**src/rtl/trng_pkg.sv**
```systemverilog
// Shared types and default sizing for the TRNG harvester slice.
package trng_pkg;

  typedef enum logic {
    ST_FILL = 1'b0,
    ST_HOLD = 1'b1
  } asm_state_e;

  localparam int TRNG_WIDTH = 8;
  localparam int TRNG_DEPTH = 4;
  localparam int TRNG_DECIM = 4;

endpackage

```
**src/rtl/trng_fifo.sv**
```systemverilog
// First-word-fall-through word FIFO with flush; head reads as 0 when empty.
module trng_fifo #(
  parameter int WIDTH = 8,
  parameter int DEPTH = 4
) (
  input  logic                       i_clk,
  input  logic                       i_reset_n,
  input  logic                       i_push,
  input  logic                       i_pop,
  input  logic                       i_flush,
  input  logic [WIDTH-1:0]           i_dat,
  output logic [WIDTH-1:0]           o_dat,
  output logic                       o_valid,
  output logic [$clog2(DEPTH+1)-1:0] o_level
);
  localparam int AW = $clog2(DEPTH);
  localparam int LW = $clog2(DEPTH+1);

  logic [WIDTH-1:0] mem [DEPTH];
  logic [AW-1:0]    wptr, rptr;
  logic             do_push, do_pop;

  assign do_pop  = i_pop & o_valid;
  // A pop in the same cycle frees the slot, so a full FIFO still accepts a push.
  assign do_push = i_push & ((o_level != LW'(DEPTH)) | do_pop);

  always_ff @(posedge i_clk) begin
    if (!i_reset_n || i_flush) begin
      wptr    <= '0;
      rptr    <= '0;
      o_level <= '0;
    end else begin
      if (do_push) wptr <= wptr + AW'(1);
      if (do_pop)  rptr <= rptr + AW'(1);
      case ({do_push, do_pop})
        2'b10:   o_level <= o_level + LW'(1);
        2'b01:   o_level <= o_level - LW'(1);
        default: ;
      endcase
    end
  end

  always_ff @(posedge i_clk) begin
    if (do_push) mem[wptr] <= i_dat;
  end

  assign o_valid = (o_level != '0);
  assign o_dat   = o_valid ? mem[rptr] : '0;

endmodule

```
**src/rtl/trng_harvester.sv**
```systemverilog
// TRNG back end: sample/XOR rings, decimate, assemble words, buffer in FIFO.
// Optional repetition-count health test enabled by defining TRNG_HEALTH_EN.
module trng_harvester import trng_pkg::*; #(
  parameter int WIDTH      = TRNG_WIDTH,
  parameter int NSRC       = 4,
  parameter int SRC_WIDTH  = 3,
  parameter int DECIM      = TRNG_DECIM,
  parameter int DEPTH      = TRNG_DEPTH,
  parameter int RCT_CUTOFF = 32
) (
  input  logic                        i_clk,
  input  logic                        i_reset_n,
  input  logic [NSRC*SRC_WIDTH-1:0]   i_rnd_src,
  input  logic                        i_enable,
  input  logic                        i_read,
  output logic [WIDTH-1:0]            o_dat,
  output logic                        o_valid,
  output logic [$clog2(DEPTH+1)-1:0]  o_level,
  output logic [NSRC*SRC_WIDTH-1:0]   o_sampled,
  output logic                        o_alarm
);
  localparam int SW = NSRC*SRC_WIDTH;
  localparam int LW = $clog2(DEPTH+1);
  localparam int DW = (DECIM > 1) ? $clog2(DECIM) : 1;
  localparam int BW = $clog2(WIDTH);

  logic          alarm, alarm_set, kill;

  // Two-flop capture of the unsynchronised rings, then XOR fold to one raw bit.
  logic [SW-1:0] s1;
  logic          raw;
  always_ff @(posedge i_clk) begin
    if (!i_reset_n) begin
      s1        <= '0;
      o_sampled <= '0;
      raw       <= 1'b0;
    end else begin
      s1        <= i_rnd_src;
      o_sampled <= s1;
      raw       <= ^o_sampled;
    end
  end

  logic [DW-1:0] dcnt;
  logic          acc, bit_vld, bit_val;
  assign bit_vld = i_enable & (dcnt == DW'(DECIM-1));
  assign bit_val = acc ^ raw;

  always_ff @(posedge i_clk) begin
    if (!i_reset_n || kill) begin
      dcnt <= '0;
      acc  <= 1'b0;
    end else if (i_enable) begin
      if (bit_vld) begin
        dcnt <= '0;
        acc  <= 1'b0;
      end else begin
        dcnt <= dcnt + DW'(1);
        acc  <= acc ^ raw;
      end
    end
  end

  asm_state_e       state, state_nxt;
  logic [WIDTH-1:0] word, word_nxt, push_dat;
  logic [BW-1:0]    bcnt, bcnt_nxt;
  logic             push_req, pop, space;

  assign pop   = i_read & o_valid;
  assign space = (o_level < LW'(DEPTH)) | pop;

  always_comb begin
    state_nxt = state;
    word_nxt  = word;
    bcnt_nxt  = bcnt;
    push_req  = 1'b0;
    push_dat  = word;
    if (i_enable) begin
      case (state)
        ST_FILL: if (bit_vld) begin
          word_nxt = {word[WIDTH-2:0], bit_val};
          if (bcnt == BW'(WIDTH-1)) begin
            push_dat = {word[WIDTH-2:0], bit_val};
            if (space) begin
              push_req = 1'b1;
              word_nxt = '0;
              bcnt_nxt = '0;
            end else begin
              state_nxt = ST_HOLD;
            end
          end else begin
            bcnt_nxt = bcnt + BW'(1);
          end
        end
        ST_HOLD: begin
          // A stalled word keeps absorbing entropy until the FIFO drains.
          if (space) begin
            push_req  = 1'b1;
            word_nxt  = '0;
            bcnt_nxt  = '0;
            state_nxt = ST_FILL;
          end else if (bit_vld) begin
            word_nxt = {word[WIDTH-2:0], word[WIDTH-1] ^ bit_val};
          end
        end
        default: state_nxt = ST_FILL;
      endcase
    end
  end

  always_ff @(posedge i_clk) begin
    if (!i_reset_n || kill) begin
      state <= ST_FILL;
      word  <= '0;
      bcnt  <= '0;
    end else begin
      state <= state_nxt;
      word  <= word_nxt;
      bcnt  <= bcnt_nxt;
    end
  end

`ifdef TRNG_HEALTH_EN
  localparam int RW = $clog2(RCT_CUTOFF+1);
  logic [RW-1:0] run, run_nxt;
  logic          last;

  always_comb begin
    run_nxt = RW'(1);
    if (raw == last) run_nxt = (run == RW'(RCT_CUTOFF)) ? run : run + RW'(1);
  end

  assign alarm_set = i_enable & ~alarm & (run_nxt == RW'(RCT_CUTOFF));

  always_ff @(posedge i_clk) begin
    if (!i_reset_n) begin
      run   <= '0;
      last  <= 1'b0;
      alarm <= 1'b0;
    end else begin
      if (i_enable) begin
        run  <= run_nxt;
        last <= raw;
      end
      if (alarm_set) alarm <= 1'b1;
    end
  end
`else
  assign alarm_set = 1'b0;
  assign alarm     = 1'b0;
`endif

  assign kill    = alarm | alarm_set;
  assign o_alarm = alarm;

  trng_fifo #(.WIDTH(WIDTH), .DEPTH(DEPTH)) u_fifo (
    .i_clk     (i_clk),
    .i_reset_n (i_reset_n),
    .i_push    (push_req & ~kill),
    .i_pop     (pop),
    .i_flush   (kill),
    .i_dat     (push_dat),
    .o_dat     (o_dat),
    .o_valid   (o_valid),
    .o_level   (o_level)
  );

endmodule

```
**config.mk**
```make
export PLATFORM = ihp-sg13g2
export DESIGN_NAME = trng_harvester
export DESIGN_NICKNAME = d
export VERILOG_FILES = /design/src/rtl/trng_pkg.sv /design/src/rtl/trng_fifo.sv /design/src/rtl/trng_harvester.sv
export SDC_FILE = /design/constraint.sdc
export NUM_CORES = 1
export LEC_CHECK = 0
export ABC_AREA = 0
export ABC_CLOCK_PERIOD_IN_PS = 4000
export BUFFER_PORTS_ARGS = -buffer_cell sg13g2_buf_2
export CORE_ASPECT_RATIO = 0.6
export CORE_MARGIN = 20
export CORE_UTILIZATION = 40
export CTS_BUF_LIST = sg13g2_buf_8 sg13g2_buf_16
export CTS_CLUSTER_SIZE = 6
export DETAILED_ROUTE_END_ITERATION = 8
export PLACE_DENSITY = 0.66
export SLEW_MARGIN = 20
export SYNTH_ARGS = -nofsm -noshare
export SYNTH_HDL_FRONTEND = slang
export SYNTH_HIERARCHICAL = 1
export SYNTH_SLANG_ARGS = --single-unit
```
**constraint.sdc**
```tcl
create_clock -name i_clk -period 4 [get_ports i_clk]
set_input_delay 0.8 -clock i_clk [delete_from_list [all_inputs] [get_ports i_clk]]
set_output_delay 0.8 -clock i_clk [all_outputs]
set_load 0.02 [all_outputs]
```
==> summary.txt, run 1 <==
Placed design
  – Placer Congestion: 0.4717
  – Post-DP HPWL: 7.753 mm
  – Dpl ws: 1436 ps
  – PortBufs: 39
  – # placed instances: 423

Route
  – Routed via count: 2378
  – Drt first pass iters: 4
  – Drt first-iter violations: 98
  – Routed len/inst: 22.37 um
  – Via/cell ratio: 5.226
  – Final ANT Viol Nets: 0
  – Metal3 WL: 4.766 mm
  – Top Layer Used: Metal4
  – Metal4 wire length: 116 um
  – Routed WL: 10.18 mm
  – DRC violations left: 0
  – WL Metal2: 5.294 mm

GRT
  – First-pass GRT wire length: 16.25 mm
  – Largest net degree at the start of global routing: 17
  – Gr usage total: 0.05090
  – Initial antenna violation count: 0
  – Vias in the first global route: 2612
  – Gr ovfl total: 0

Synthesis
  – Largest family of logic cells by synthesized area: multiplexers
  – Netlist cell types: 30
  – Post-Syn Instances: 303
  – Area contributors post-synth: dfrbpq_1, mux2_1, and2_1
  – Synth Area per Inst: 21.93 um2
  – Syn Std Cell Area: 0.006646 mm2
  – Synth top area share: 0.5971
  – Synthesized flop and latch total: 81
  – Mux contribution to synthesized area: 0.1523
  – Xor/xnor share of the synthesized area: 0.04368
  – Yosys warns: 4
  – Area leader, netlist: dfrbpq_1
  – Simple-gate portion of the synthesized area: 0.1381
  – Sequential fraction of the synthesis area: 0.5971
  – Compound-gate portion of the synthesized area: 0.04636

Floorplanning
  – Chip height: 139.8 um
  – Die Width: 206.4 um
  – N_taps: 0
  – IO Pins: 41
  – Row Count: 25
  – Core ar.: 0.01569 mm2
  – Starting Density: 0.4235
  – Total die area: 0.02887 mm2

Setup path
  – Crit path max-delay family: simple AND/OR/NAND/NOR gates
  – Worst Path Max Fanout: 8
  – WP data arrival: 2440 ps
  – Slowest CP cell: nor3_2
  – Worst-path cell chain: buf_2 > nand3_1 > or2_1 > a21oi_1 > o21ai_1 > nor3_2 > mux2_1
  – CP Buf/Inv Count: 1
  – Delay of the slowest cell on the worst path: 350 ps
  – Critical Path Sink Type: register
  – Worst endpoint required time: 4170 ps
  – Setup CP Type: input pin to register
  – CP Launch Type: input pin

Cells and area
  – # diodes: 0
  – # nets final: 458
  – Share of layout cells above drive strength 1: 0.1473
  – Filler cell count: 831
  – Non-Filler Instances: 455
  – Syn-to-layout area delta: 26.62%

Timing
  – RSZ-0062 raised after global routing: false
  – Setup_tns: 0 ps
  – Max Fclk: 442.4 MHz
  – Setup ws final: 1740 ps
  – Slew of the pin with the lowest slew margin: 419.1 ps
  – Pins over their fanout limit: 1
  – Hold Vio Cnt, Final: 0
  – Fin crit share: 0.5651
  – Final Setup Violations: 0
  – Slew headroom: 0.8328
  – Clk_skew: 5.323 ps
  – Slew Viols, Final: 0
  – Minimum clock period: 2260 ps

CTS
  – Root buffer cell: buf_8
  – Post-CTS Repair Setup Buffers: 0
  – H-tree depth: 4
  – Total CTS buffers: 17
  – Hold buffers post-CTS: 0
  – Clock Latency Late Sink: 300 ps
  – Max Root-Sink Buffers: 2
  – Number of clock sinks: 81
  – CTS tree: built
  – Resized cells post-CTS: 0
  – Clock transition at the registers of the reported paths: 30 ps

Power and ir drop
  – Lkg Pwr: 0.5088 uW
  – Worst VDD drop: 2505 uV
  – Total power: 2055 uW
  – Cell Pwr Density: 244.2 mW/mm2

Min path
  – Min-Delay Path Class: register to register

Outcome
  – Failing checks: max-fanout violations
  – Status: finished, violations left

Run
  – Count of max-cap constraint violations: 0
## cell usage after synthesis
| master | n |
|---|---|
| nor2_1 | 21 |
| and2_1 | 35 |
| tiehi | 2 |
| nand3_1 | 5 |
| inv_1 | 12 |
| nor2_2 | 3 |
| dfrbpq_1 | 81 |
| nor3_2 | 3 |
| or2_2 | 3 |
| nor4_1 | 1 |
| nor3_1 | 1 |
| a22oi_1 | 9 |
| a21oi_1 | 11 |
| buf_1 | 6 |
| nand2_1 | 11 |
| xnor2_1 | 12 |
| tielo | 1 |
| o21ai_1 | 9 |
| or3_1 | 1 |
| mux4_1 | 8 |
| nand2b_1 | 6 |
| a221oi_1 | 2 |
| or2_1 | 2 |
| nand4_1 | 2 |
| or3_2 | 2 |
| buf_2 | 2 |
| nor2b_1 | 3 |
| xor2_1 | 8 |
| mux2_1 | 39 |
| nand3b_1 | 2 |
## path summary, 6_finish.rpt
path                                                   end                            from  slack, ps  cells after the start
worst max-delay path            u_fifo/mem[2][2]$_DFFE_PP_                        i_enable       1740                      7
worst min-delay path               o_sampled[9]$_SDFF_PN0_                s1[9]$_SDFF_PN0_        260                      1
worst max register to register  u_fifo/mem[2][2]$_DFFE_PP_  u_fifo/o_level[2]$_SDFFE_PP0P_       1910                      8
worst min register to register     o_sampled[9]$_SDFF_PN0_                s1[9]$_SDFF_PN0_        260                      1
## flip-flops by register name (all words and copies together) (netlist names), named ones only
name and count:
acc 1, bcnt 3, dcnt 2, o_sampled 12, raw 1, s1 12
state 1, u_fifo/mem 32, u_fifo/o_level 3, u_fifo/rptr 2, u_fifo/wptr 2, word 8
## where the power goes
part / total [uW] / internal, uW / switching, uW
Combinational: 54.8 / 21.9 / 32.8
Clock: 877 / 609 / 268
Sequential: 1120 / 1120 / 6.49
Total: 2060 / 1750 / 307
## final cells by class
| class | instances | area (um2) | area share |
|---|---|---|---|
| multi-input combinational | 199 | 2529 | 0.3006 |
| timing repair buffer | 48 | 419.1 | 0.04981 |
| inverter | 12 | 65.32 | 0.007762 |
| sequential | 81 | 3968 | 0.4715 |
| clock inverter | 15 | 81.65 | 0.009702 |
| tie | 83 | 602.4 | 0.07158 |
| clock buffer | 17 | 749.3 | 0.08905 |
## cell families after synthesis
logic type | count (synthesis)
and+or+nand+nor | 101
DFF | 81
muxes | 47
AOI/OAI and AO/OA | 31
xor gates and xnor gates | 20
buffers and inverters | 20
other | 3
## per-stage QoR
step | hold WS, ps | instance area, um2 | util
finish | 255.3 | 8415 | 0.5362
global route | 260.8 | 8415 | 0.5362
CTS | 258.7 | 8415 | 0.5362
detailed placement | 250.2 | 7584 | 0.4832
global placement | 245.2 | 7584 | 0.4832
floorplan | 244.0 | 7227 | -
## placed cells by master, fill, tap and decap left out
cell type,synthesis,routed
xor2_1,8,8
mux2_1,39,39
buf_1,6,9
nor3_1,1,1
nand3b_1,2,2
nor2b_1,3,3
buf_2,2,39
tiehi,2,81
nand2b_1,6,6
nand3_1,5,5
a21oi_1,11,11
a221oi_1,2,2
tielo,1,2
a22oi_1,9,9
nor2_1,21,21
or2_1,2,2
o21ai_1,9,9
and2_1,35,35
nor2_2,3,3
inv_1,12,27
or2_2,3,3
or3_2,2,2
xnor2_1,12,12
nand4_1,2,2
or3_1,1,1
buf_8,0,1
dfrbpq_1,81,81
buf_16,0,16
nor4_1,1,1
nand2_1,11,11
mux4_1,8,8
nor3_2,3,3
## routing by layer
layer	track usage	up-vias
Metal1	-	1323
Metal2	0.1185	1025
Metal3	0.08798	30
Metal4	0.0003115	0
Metal5	0	-
Power figures use the tool's default switching activity.
==> run 2, diff against run 1 <==
--- a/config.mk
+++ b/config.mk
@@ -6,7 +6,7 @@
 export NUM_CORES = 1
 export LEC_CHECK = 0
 export ABC_AREA = 0
-export ABC_CLOCK_PERIOD_IN_PS = 4000
+export ABC_CLOCK_PERIOD_IN_PS = 2150
 export BUFFER_PORTS_ARGS = -buffer_cell sg13g2_buf_2
 export CORE_ASPECT_RATIO = 0.6
 export CORE_MARGIN = 20
==> constraint.sdc (replaced) <==
create_clock -name i_clk -period 2.15 [get_ports i_clk]
set_input_delay 0.43 -clock i_clk [delete_from_list [all_inputs] [get_ports i_clk]]
set_output_delay 0.43 -clock i_clk [all_outputs]
set_load 0.02 [all_outputs]
==> summary.txt, run 2 (synthesis gave the netlist of run 1 again) <==
Outcome
  – Status: finished, violations left (unchanged)
  – Failing checks: max-fanout violations (unchanged)

CTS
  – Max Root-Sink Buffers: 2 (unchanged)
  – Clock transition at the registers of the reported paths: 30 ps (about the same)
  – Clock Latency Late Sink: 290 ps (was 300 ps)
  – Root buffer cell: buf_8 (unchanged)
  – CTS tree: built (unchanged)
  – Hold buffers post-CTS: 0 (unchanged)
  – H-tree depth: 4 (unchanged)
  – Resized cells post-CTS: 0 (unchanged)
  – Number of clock sinks: 81 (unchanged)
  – Post-CTS Repair Setup Buffers: 0 (unchanged)
  – Total CTS buffers: 17 (unchanged)

Run
  – Count of max-cap constraint violations: 0 (unchanged)

Power and ir drop
  – Sw frac: 0.1490 (was 0.1493)
  – Switch Pwr: 569.7 uW (was 306.8 uW)
  – Cell Pwr Density: 452.3 mW/mm2 (was 244.2 mW/mm2)
  – Seq pwr share: 0.547 (about the same)
  – Lkg Pwr: 0.5034 uW (was 0.5088 uW)
  – Worst VDD drop: 6095 uV (was 2505 uV)
  – Clock power share: 0.426 (was 0.427)
  – Cell-internal power: 3252 uW (was 1748 uW)
  – Combinational power share: 0.027 (about the same)

GRT
  – Vias in the first global route: 2637 (was 2612)
  – Largest net degree at the start of global routing: 17 (unchanged)
  – First-pass GRT wire length: 17.04 mm (was 16.25 mm)
  – Gr usage total: 0.05314 (was 0.05090)
  – Initial antenna violation count: 0 (unchanged)
  – Gr ovfl total: 0 (unchanged)

Timing
  – Hold slack: 253.9 ps (was 255.3 ps)
  – RSZ-0062 raised after global routing: false (unchanged)
  – Max Fclk: 523.7 MHz
  – Fin crit share: 0.8881
  – Final Setup Violations: 0 (unchanged)
  – Setup ws final: 240.7 ps (was 1740 ps)
  – Setup_tns: 0 ps (unchanged)
  – Minimum clock period: 1909 ps
  – Pins over their fanout limit: 1 (unchanged)
  – Slew headroom: 0.8360 (was 0.8328)
  – Clk_skew: 5.719 ps (was 5.323 ps)
  – Slew of the pin with the lowest slew margin: 411.2 ps (was 419.1 ps)
  – Slew Viols, Final: 0 (unchanged)
  – Hold Vio Cnt, Final: 0 (unchanged)

Cells and area
  – Largest registers: u_fifo/mem x32, o_sampled x12, s1 x12 (unchanged)
  – Syn-to-layout area delta: 27.16% (was 26.62%)
  – Most frequent cells in the layout: dfrbpq_1, tiehi, mux2_1, buf_2, and2_1 (unchanged)
  – Non-Filler Instances: 460 (was 455)
  – Util after Layout: 0.5385 (was 0.5362)
  – Max FFs per register: 32 (unchanged)
  – Share of layout cells above drive strength 1: 0.1457 (was 0.1473)
  – # nets final: 463 (was 458)
  – # diodes: 0 (unchanged)
  – Most flops, register: u_fifo/mem (unchanged)

Min path
  – Min-Delay Path Class: register to register (unchanged)

Floorplanning
  – IO Pins: 41 (unchanged)
  – Chip height: 139.8 um (unchanged)
  – Row Count: 25 (unchanged)
  – Core ar.: 0.01569 mm2 (unchanged)
  – N_taps: 0 (unchanged)
  – Die Width: 206.4 um (unchanged)
  – Total die area: 0.02887 mm2 (unchanged)
  – Starting Density: 0.4235 (unchanged)

Route
  – Drt first-iter violations: 143 (was 98)
  – WL Metal2: 5.646 mm (was 5.294 mm)
  – Routed via count: 2391 (was 2378)
  – DRC violations left: 0 (unchanged)
  – Drt first pass iters: 4 (unchanged)
  – Final ANT Viol Nets: 0 (unchanged)
  – Metal4 wire length: 122 um (was 116 um)
  – Routed WL: 10.65 mm (was 10.18 mm)
  – Routed len/inst: 23.16 um (was 22.37 um)
  – Top Layer Used: Metal5 (was Metal4)
  – Via/cell ratio: 5.198 (was 5.226)
  – Metal3 WL: 4.875 mm (was 4.766 mm)

Placed design
  – Placer Congestion: 0.4705 (was 0.4717)
  – PortBufs: 39 (unchanged)
  – Post-DP HPWL: 8.205 mm (was 7.753 mm)
  – Dpl ws: 213.8 ps (was 1436 ps)
  – # placed instances: 428 (was 423)

Setup path
  – WP data arrival: 2080 ps (was 2440 ps)
  – CP Launch Type: register (was input pin)
  – Worst endpoint required time: 2320 ps (was 4170 ps)
  – Setup CP Type: register to register (was input pin to register)
  – Critical Path Sink Type: register (unchanged)
  – Worst Path Max Fanout: 8 (unchanged)
[run 2: changes by cell type in the layout (fill, tap and decap cells not counted), sizes merged]
| cell | delta |
|---|---|
| buf | +5 |
[run 2: cell type report]
cell class	count	area, um2
multi-input combinational	199	2529
timing repair buffer	53	455.4
sequential	81	3968
tie	83	602.4
fill	845	7243
inverter	12	65.32
clock buffer	17	749.3
clock inverter	15	81.65
[run 2: worst max-delay path, stage by stage, from the launching register on]
cell	delay (ps)
dfrbpq_1	260
or3_2	180
nand2_1	140
nand2_1	130
nand2_1	90
a21oi_1	130
buf_1	180
and2_1	120
o21ai_1	120
nor2_2	240
mux2_1	220
[run 2: metrics by stage]
stage / total power (uW) / instance area (um2)
global route: 3931 / 8451
floorplan: 2176 / 7227
global placement: 2207 / 7620
CTS: 3852 / 8451
detailed placement: 2210 / 7620
finish: 3823 / 8451
[run 2: power by group through the flow]
stage | Clock [uW] | Combinational [uW] | Sequential, uW
final | 1630 | 103 | 2090
after detailed placement | 0 | 102 | 2110
after global placement | 0 | 100 | 2110
after global routing | 1720 | 119 | 2090
after CTS | 1660 | 103 | 2090
after floorplan | 0 | 66.7 | 2110
[run 2: path summary, 6_finish.rpt]
kind / startpoint / endpoint / slack (ps) / depth (start not counted)
max: u_fifo/o_level[2]$_SDFFE_PP0P_ / u_fifo/mem[3][2]$_DFFE_PP_ / 240 / 10
min: s1[9]$_SDFF_PN0_ / o_sampled[9]$_SDFF_PN0_ / 250 / 1
max reg2reg: u_fifo/o_level[2]$_SDFFE_PP0P_ / u_fifo/mem[3][2]$_DFFE_PP_ / 240 / 10
min reg2reg: s1[9]$_SDFF_PN0_ / o_sampled[9]$_SDFF_PN0_ / 250 / 1
[run 2: routing by layer]
layer,up-vias,GRT usage
Metal5,-,0
Metal4,2,0
Metal3,34,0.09147
Metal2,1022,0.1246
Metal1,1333,-
==> run 3, diff against run 2 <==
--- a/config.mk
+++ b/config.mk
@@ -5,7 +5,7 @@
 export SDC_FILE = /design/constraint.sdc
 export NUM_CORES = 1
 export LEC_CHECK = 0
-export ABC_AREA = 0
+export ABC_AREA = 1
 export ABC_CLOCK_PERIOD_IN_PS = 2150
 export BUFFER_PORTS_ARGS = -buffer_cell sg13g2_buf_2
 export CORE_ASPECT_RATIO = 0.6
@@ -14,7 +14,7 @@
 export CTS_BUF_LIST = sg13g2_buf_8 sg13g2_buf_16
 export CTS_CLUSTER_SIZE = 6
 export DETAILED_ROUTE_END_ITERATION = 8
-export PLACE_DENSITY = 0.66
+export PLACE_DENSITY = 0.65
 export SLEW_MARGIN = 20
 export SYNTH_ARGS = -nofsm -noshare
 export SYNTH_HDL_FRONTEND = slang
==> summary.txt, run 3 <==
Outcome
  – Status: finished, violations left (unchanged)
  – Failing checks: max-fanout violations (unchanged)

CTS
  – H-tree depth: 4 (unchanged)
  – Hold buffers post-CTS: 0 (unchanged)
  – Number of clock sinks: 81 (unchanged)
  – Post-CTS Repair Setup Buffers: 0 (unchanged)
  – CTS tree: built (unchanged)
  – Total CTS buffers: 17 (unchanged)
  – Resized cells post-CTS: 0 (unchanged)
  – Max Root-Sink Buffers: 2 (unchanged)
  – Clock transition at the registers of the reported paths: 30 ps (about the same)
  – Root buffer cell: buf_8 (unchanged)
  – Clock Latency Late Sink: 300 ps (was 290 ps)

Synthesis
  – Xor/xnor share of the synthesized area: 0.02887 (was 0.04368)
  – Synth top cells by count: nand2_1, dfrbpq_1, inv_1 (was dfrbpq_1, mux2_1, and2_1)
  – Area leader, netlist: dfrbpq_1 (unchanged)
  – Synth Area per Inst: 16.15 um2 (was 21.93 um2)
  – Yosys warns: 4 (unchanged)
  – Most used DFF post-synth: dfrbpq_1 (unchanged)
  – Sequential fraction of the synthesis area: 0.5637 (was 0.5971)
  – Simple-gate portion of the synthesized area: 0.1639 (was 0.1381)
  – Synth top area share: 0.5637 (was 0.5971)
  – Compound-gate portion of the synthesized area: 0.1412 (was 0.04636)
  – Post-Syn Instances: 436 (was 303)
  – Netlist cell types: 31 (was 30)
  – Syn Std Cell Area: 0.007040 mm2 (was 0.006646 mm2)
  – Most frequent cell after synthesis: nand2_1 (was dfrbpq_1)
  – Synthesized flop and latch total: 81 (unchanged)
  – Area contributors post-synth: dfrbpq_1, nand2_1, o21ai_1 (was dfrbpq_1, mux2_1, and2_1)
  – Mux contribution to synthesized area: 0.01289 (was 0.1523)
  – Largest family of logic cells by synthesized area: simple AND/OR/NAND/NOR gates (was multiplexers)

Setup path
  – CP Launch Type: register (unchanged)
  – Setup CP Type: register to register (unchanged)
  – Worst endpoint required time: 2310 ps (was 2320 ps)
  – Worst Path Max Fanout: 8 (unchanged)
  – WP data arrival: 1890 ps (was 2080 ps)
  – Critical Path Sink Type: register (unchanged)

Route
  – Drt first pass iters: 4 (unchanged)
  – Routed WL: 11.32 mm (was 10.65 mm)
  – Routed len/inst: 19.13 um (was 23.16 um)
  – Final ANT Viol Nets: 0 (unchanged)
  – Drt first-iter violations: 85 (was 143)
  – Routed via count: 2982 (was 2391)
  – Via/cell ratio: 5.037 (was 5.198)
  – DRC violations left: 0 (unchanged)

Cells and area
  – # nets final: 595 (was 463)
  – Multi-input logic area: 0.002442 mm2 (was 0.002529 mm2)
  – Most common cell after layout, fill and taps aside: nand2_1
  – Share of layout cells above drive strength 1: 0.1368 (was 0.1457)
  – Sequential Area: 0.003968 mm2 (unchanged)
  – Filler cell count: 963 (was 845)
  – Syn-to-layout area delta: 24.74% (was 27.16%)
  – Most frequent cells in the layout: nand2_1, dfrbpq_1, tiehi, inv_1, o21ai_1 (was dfrbpq_1, tiehi, mux2_1, buf_2, and2_1)
  – Most flops, register: u_fifo/mem (unchanged)
  – # diodes: 0 (unchanged)
  – Largest registers: u_fifo/mem x32, o_sampled x12, s1 x12 (unchanged)
  – Max FFs per register: 32 (unchanged)

GRT
  – Largest net degree at the start of global routing: 17 (unchanged)
  – Gr usage total: 0.05357 (was 0.05314)
  – Most Crowded Layer GR: Metal2 (unchanged)
  – Gr ovfl total: 0 (unchanged)
  – Metal4 usage: 0 (unchanged)
  – Metal3 Usage GRT: 0.09827 (was 0.09147)
  – Metal2 Use GR: 0.1182 (was 0.1246)
  – Vias in the first global route: 3197 (was 2637)
  – First-pass GRT wire length: 18.28 mm (was 17.04 mm)
  – Initial antenna violation count: 0 (unchanged)

Timing
  – Setup ws final: 423.7 ps (was 240.7 ps)
  – Max Fclk: 579.3 MHz (was 523.7 MHz)
  – RSZ-0062 raised after global routing: false (unchanged)
  – Slew of the pin with the lowest slew margin: 289.8 ps (was 411.2 ps)
  – Minimum clock period: 1726 ps (was 1909 ps)
  – Slew Viols, Final: 0 (unchanged)
  – Pins over their fanout limit: 1 (unchanged)
  – Hold Vio Cnt, Final: 0 (unchanged)
  – Final Setup Violations: 0 (unchanged)
  – Setup_tns: 0 ps (unchanged)
  – Fin crit share: 0.8029 (was 0.8881)
  – Slew headroom: 0.8844 (was 0.8360)
  – Clk_skew: 13.19 ps (was 5.719 ps)

Placed design
  – Post-DP HPWL: 8.922 mm (was 8.205 mm)
  – Dpl ws: 212.8 ps (was 213.8 ps)
  – Placer Congestion: 0.4896 (was 0.4705)
  – PortBufs: 39 (unchanged)

Power and ir drop
  – Total power: 3820 uW (was 3823 uW)
  – Lkg Pwr: 0.5446 uW (was 0.5034 uW)
  – Worst VDD drop: 6673 uV (was 6095 uV)
  – Cell Pwr Density: 435.0 mW/mm2 (was 452.3 mW/mm2)

Floorplanning
  – Core ar.: 0.01679 mm2 (was 0.01569 mm2)
  – Chip height: 142.8 um (was 139.8 um)
  – Die Width: 211.3 um (was 206.4 um)
  – Total die area: 0.03016 mm2 (was 0.02887 mm2)
  – N_taps: 0 (unchanged)
  – IO Pins: 41 (unchanged)
  – Starting Density: 0.4192 (was 0.4235)
  – Row Count: 26 (was 25)

Run
  – Count of max-cap constraint violations: 0 (unchanged)

Min path
  – Min-Delay Path Class: register to register (unchanged)
run 3: final timing paths:
kind	startpoint	to	slack (ps)	cells after the start
worst max-delay path	u_fifo/o_level[0]$_SDFFE_PP0P_	u_fifo/mem[1][7]$_DFFE_PP_	420	13
worst min register to register	s1[9]$_SDFF_PN0_	o_sampled[9]$_SDFF_PN0_	250	2
worst min-delay path	s1[9]$_SDFF_PN0_	o_sampled[9]$_SDFF_PN0_	250	2
worst max register to register	u_fifo/o_level[0]$_SDFFE_PP0P_	u_fifo/mem[1][7]$_DFFE_PP_	420	13
run 3: kinds of logic (layout without fill, tap and decap cells):
group / Yosys count / in the layout
other: 3 / 83
muxes: 5 / 5
AOI/OAI and AO/OA: 106 / 106
buffers and inverters: 86 / 162
xor gates and xnor gates: 14 / 14
and+or+nand+nor: 141 / 141
DFF: 81 / 81
run 3: cell type report:
cell class,instances,share of cell area
inverter,70,0.04876
clock buffer,17,0.08533
multi-input combinational,266,0.2781
tie,83,0.06860
sequential,81,0.4519
timing repair buffer,60,0.05806
clock inverter,15,0.009298
run 3: report_power, final:
part | switching (uW) | total (uW) | internal, uW
Sequential | 10.8 | 2070 | 2060
Combinational | 71.2 | 116 | 44.4
Clock | 498 | 1630 | 1130
Total | 579 | 3820 | 3240
run 3: metrics by stage:
stage / hold WS [ps] / std cells / utilization / instance area [um2]
2_1_floorplan: 236.3 / 516 / - / 7620
3_3_place_gp: 240.7 / 560 / 0.4734 / 7951
3_5_place_dp: 244.3 / 560 / 0.4734 / 7951
4_1_cts: 253.9 / 592 / 0.5229 / 8782
5_1_grt: 233.8 / 592 / 0.5229 / 8782
6_report: 248.7 / 592 / 0.5229 / 8782
run 3: critical path, cell delays in order (launching register included):
cell and delay [ps]:
dfrbpq_1 230, nor2_2 90, nand2_2 40, nand2_1 70, nand2_1 100, inv_1 120, nor3_1 190, inv_2 70
a21oi_2 130, inv_4 60, nor2b_2 70, nand2_2 130, buf_1 180, o21ai_1 110
run 3: metal layers:
metal,wire [um],vias to the layer above
Metal2,5706,1284
Metal3,5484,36
Metal4,133,0
Metal1,-,1662
Metal5,0,-
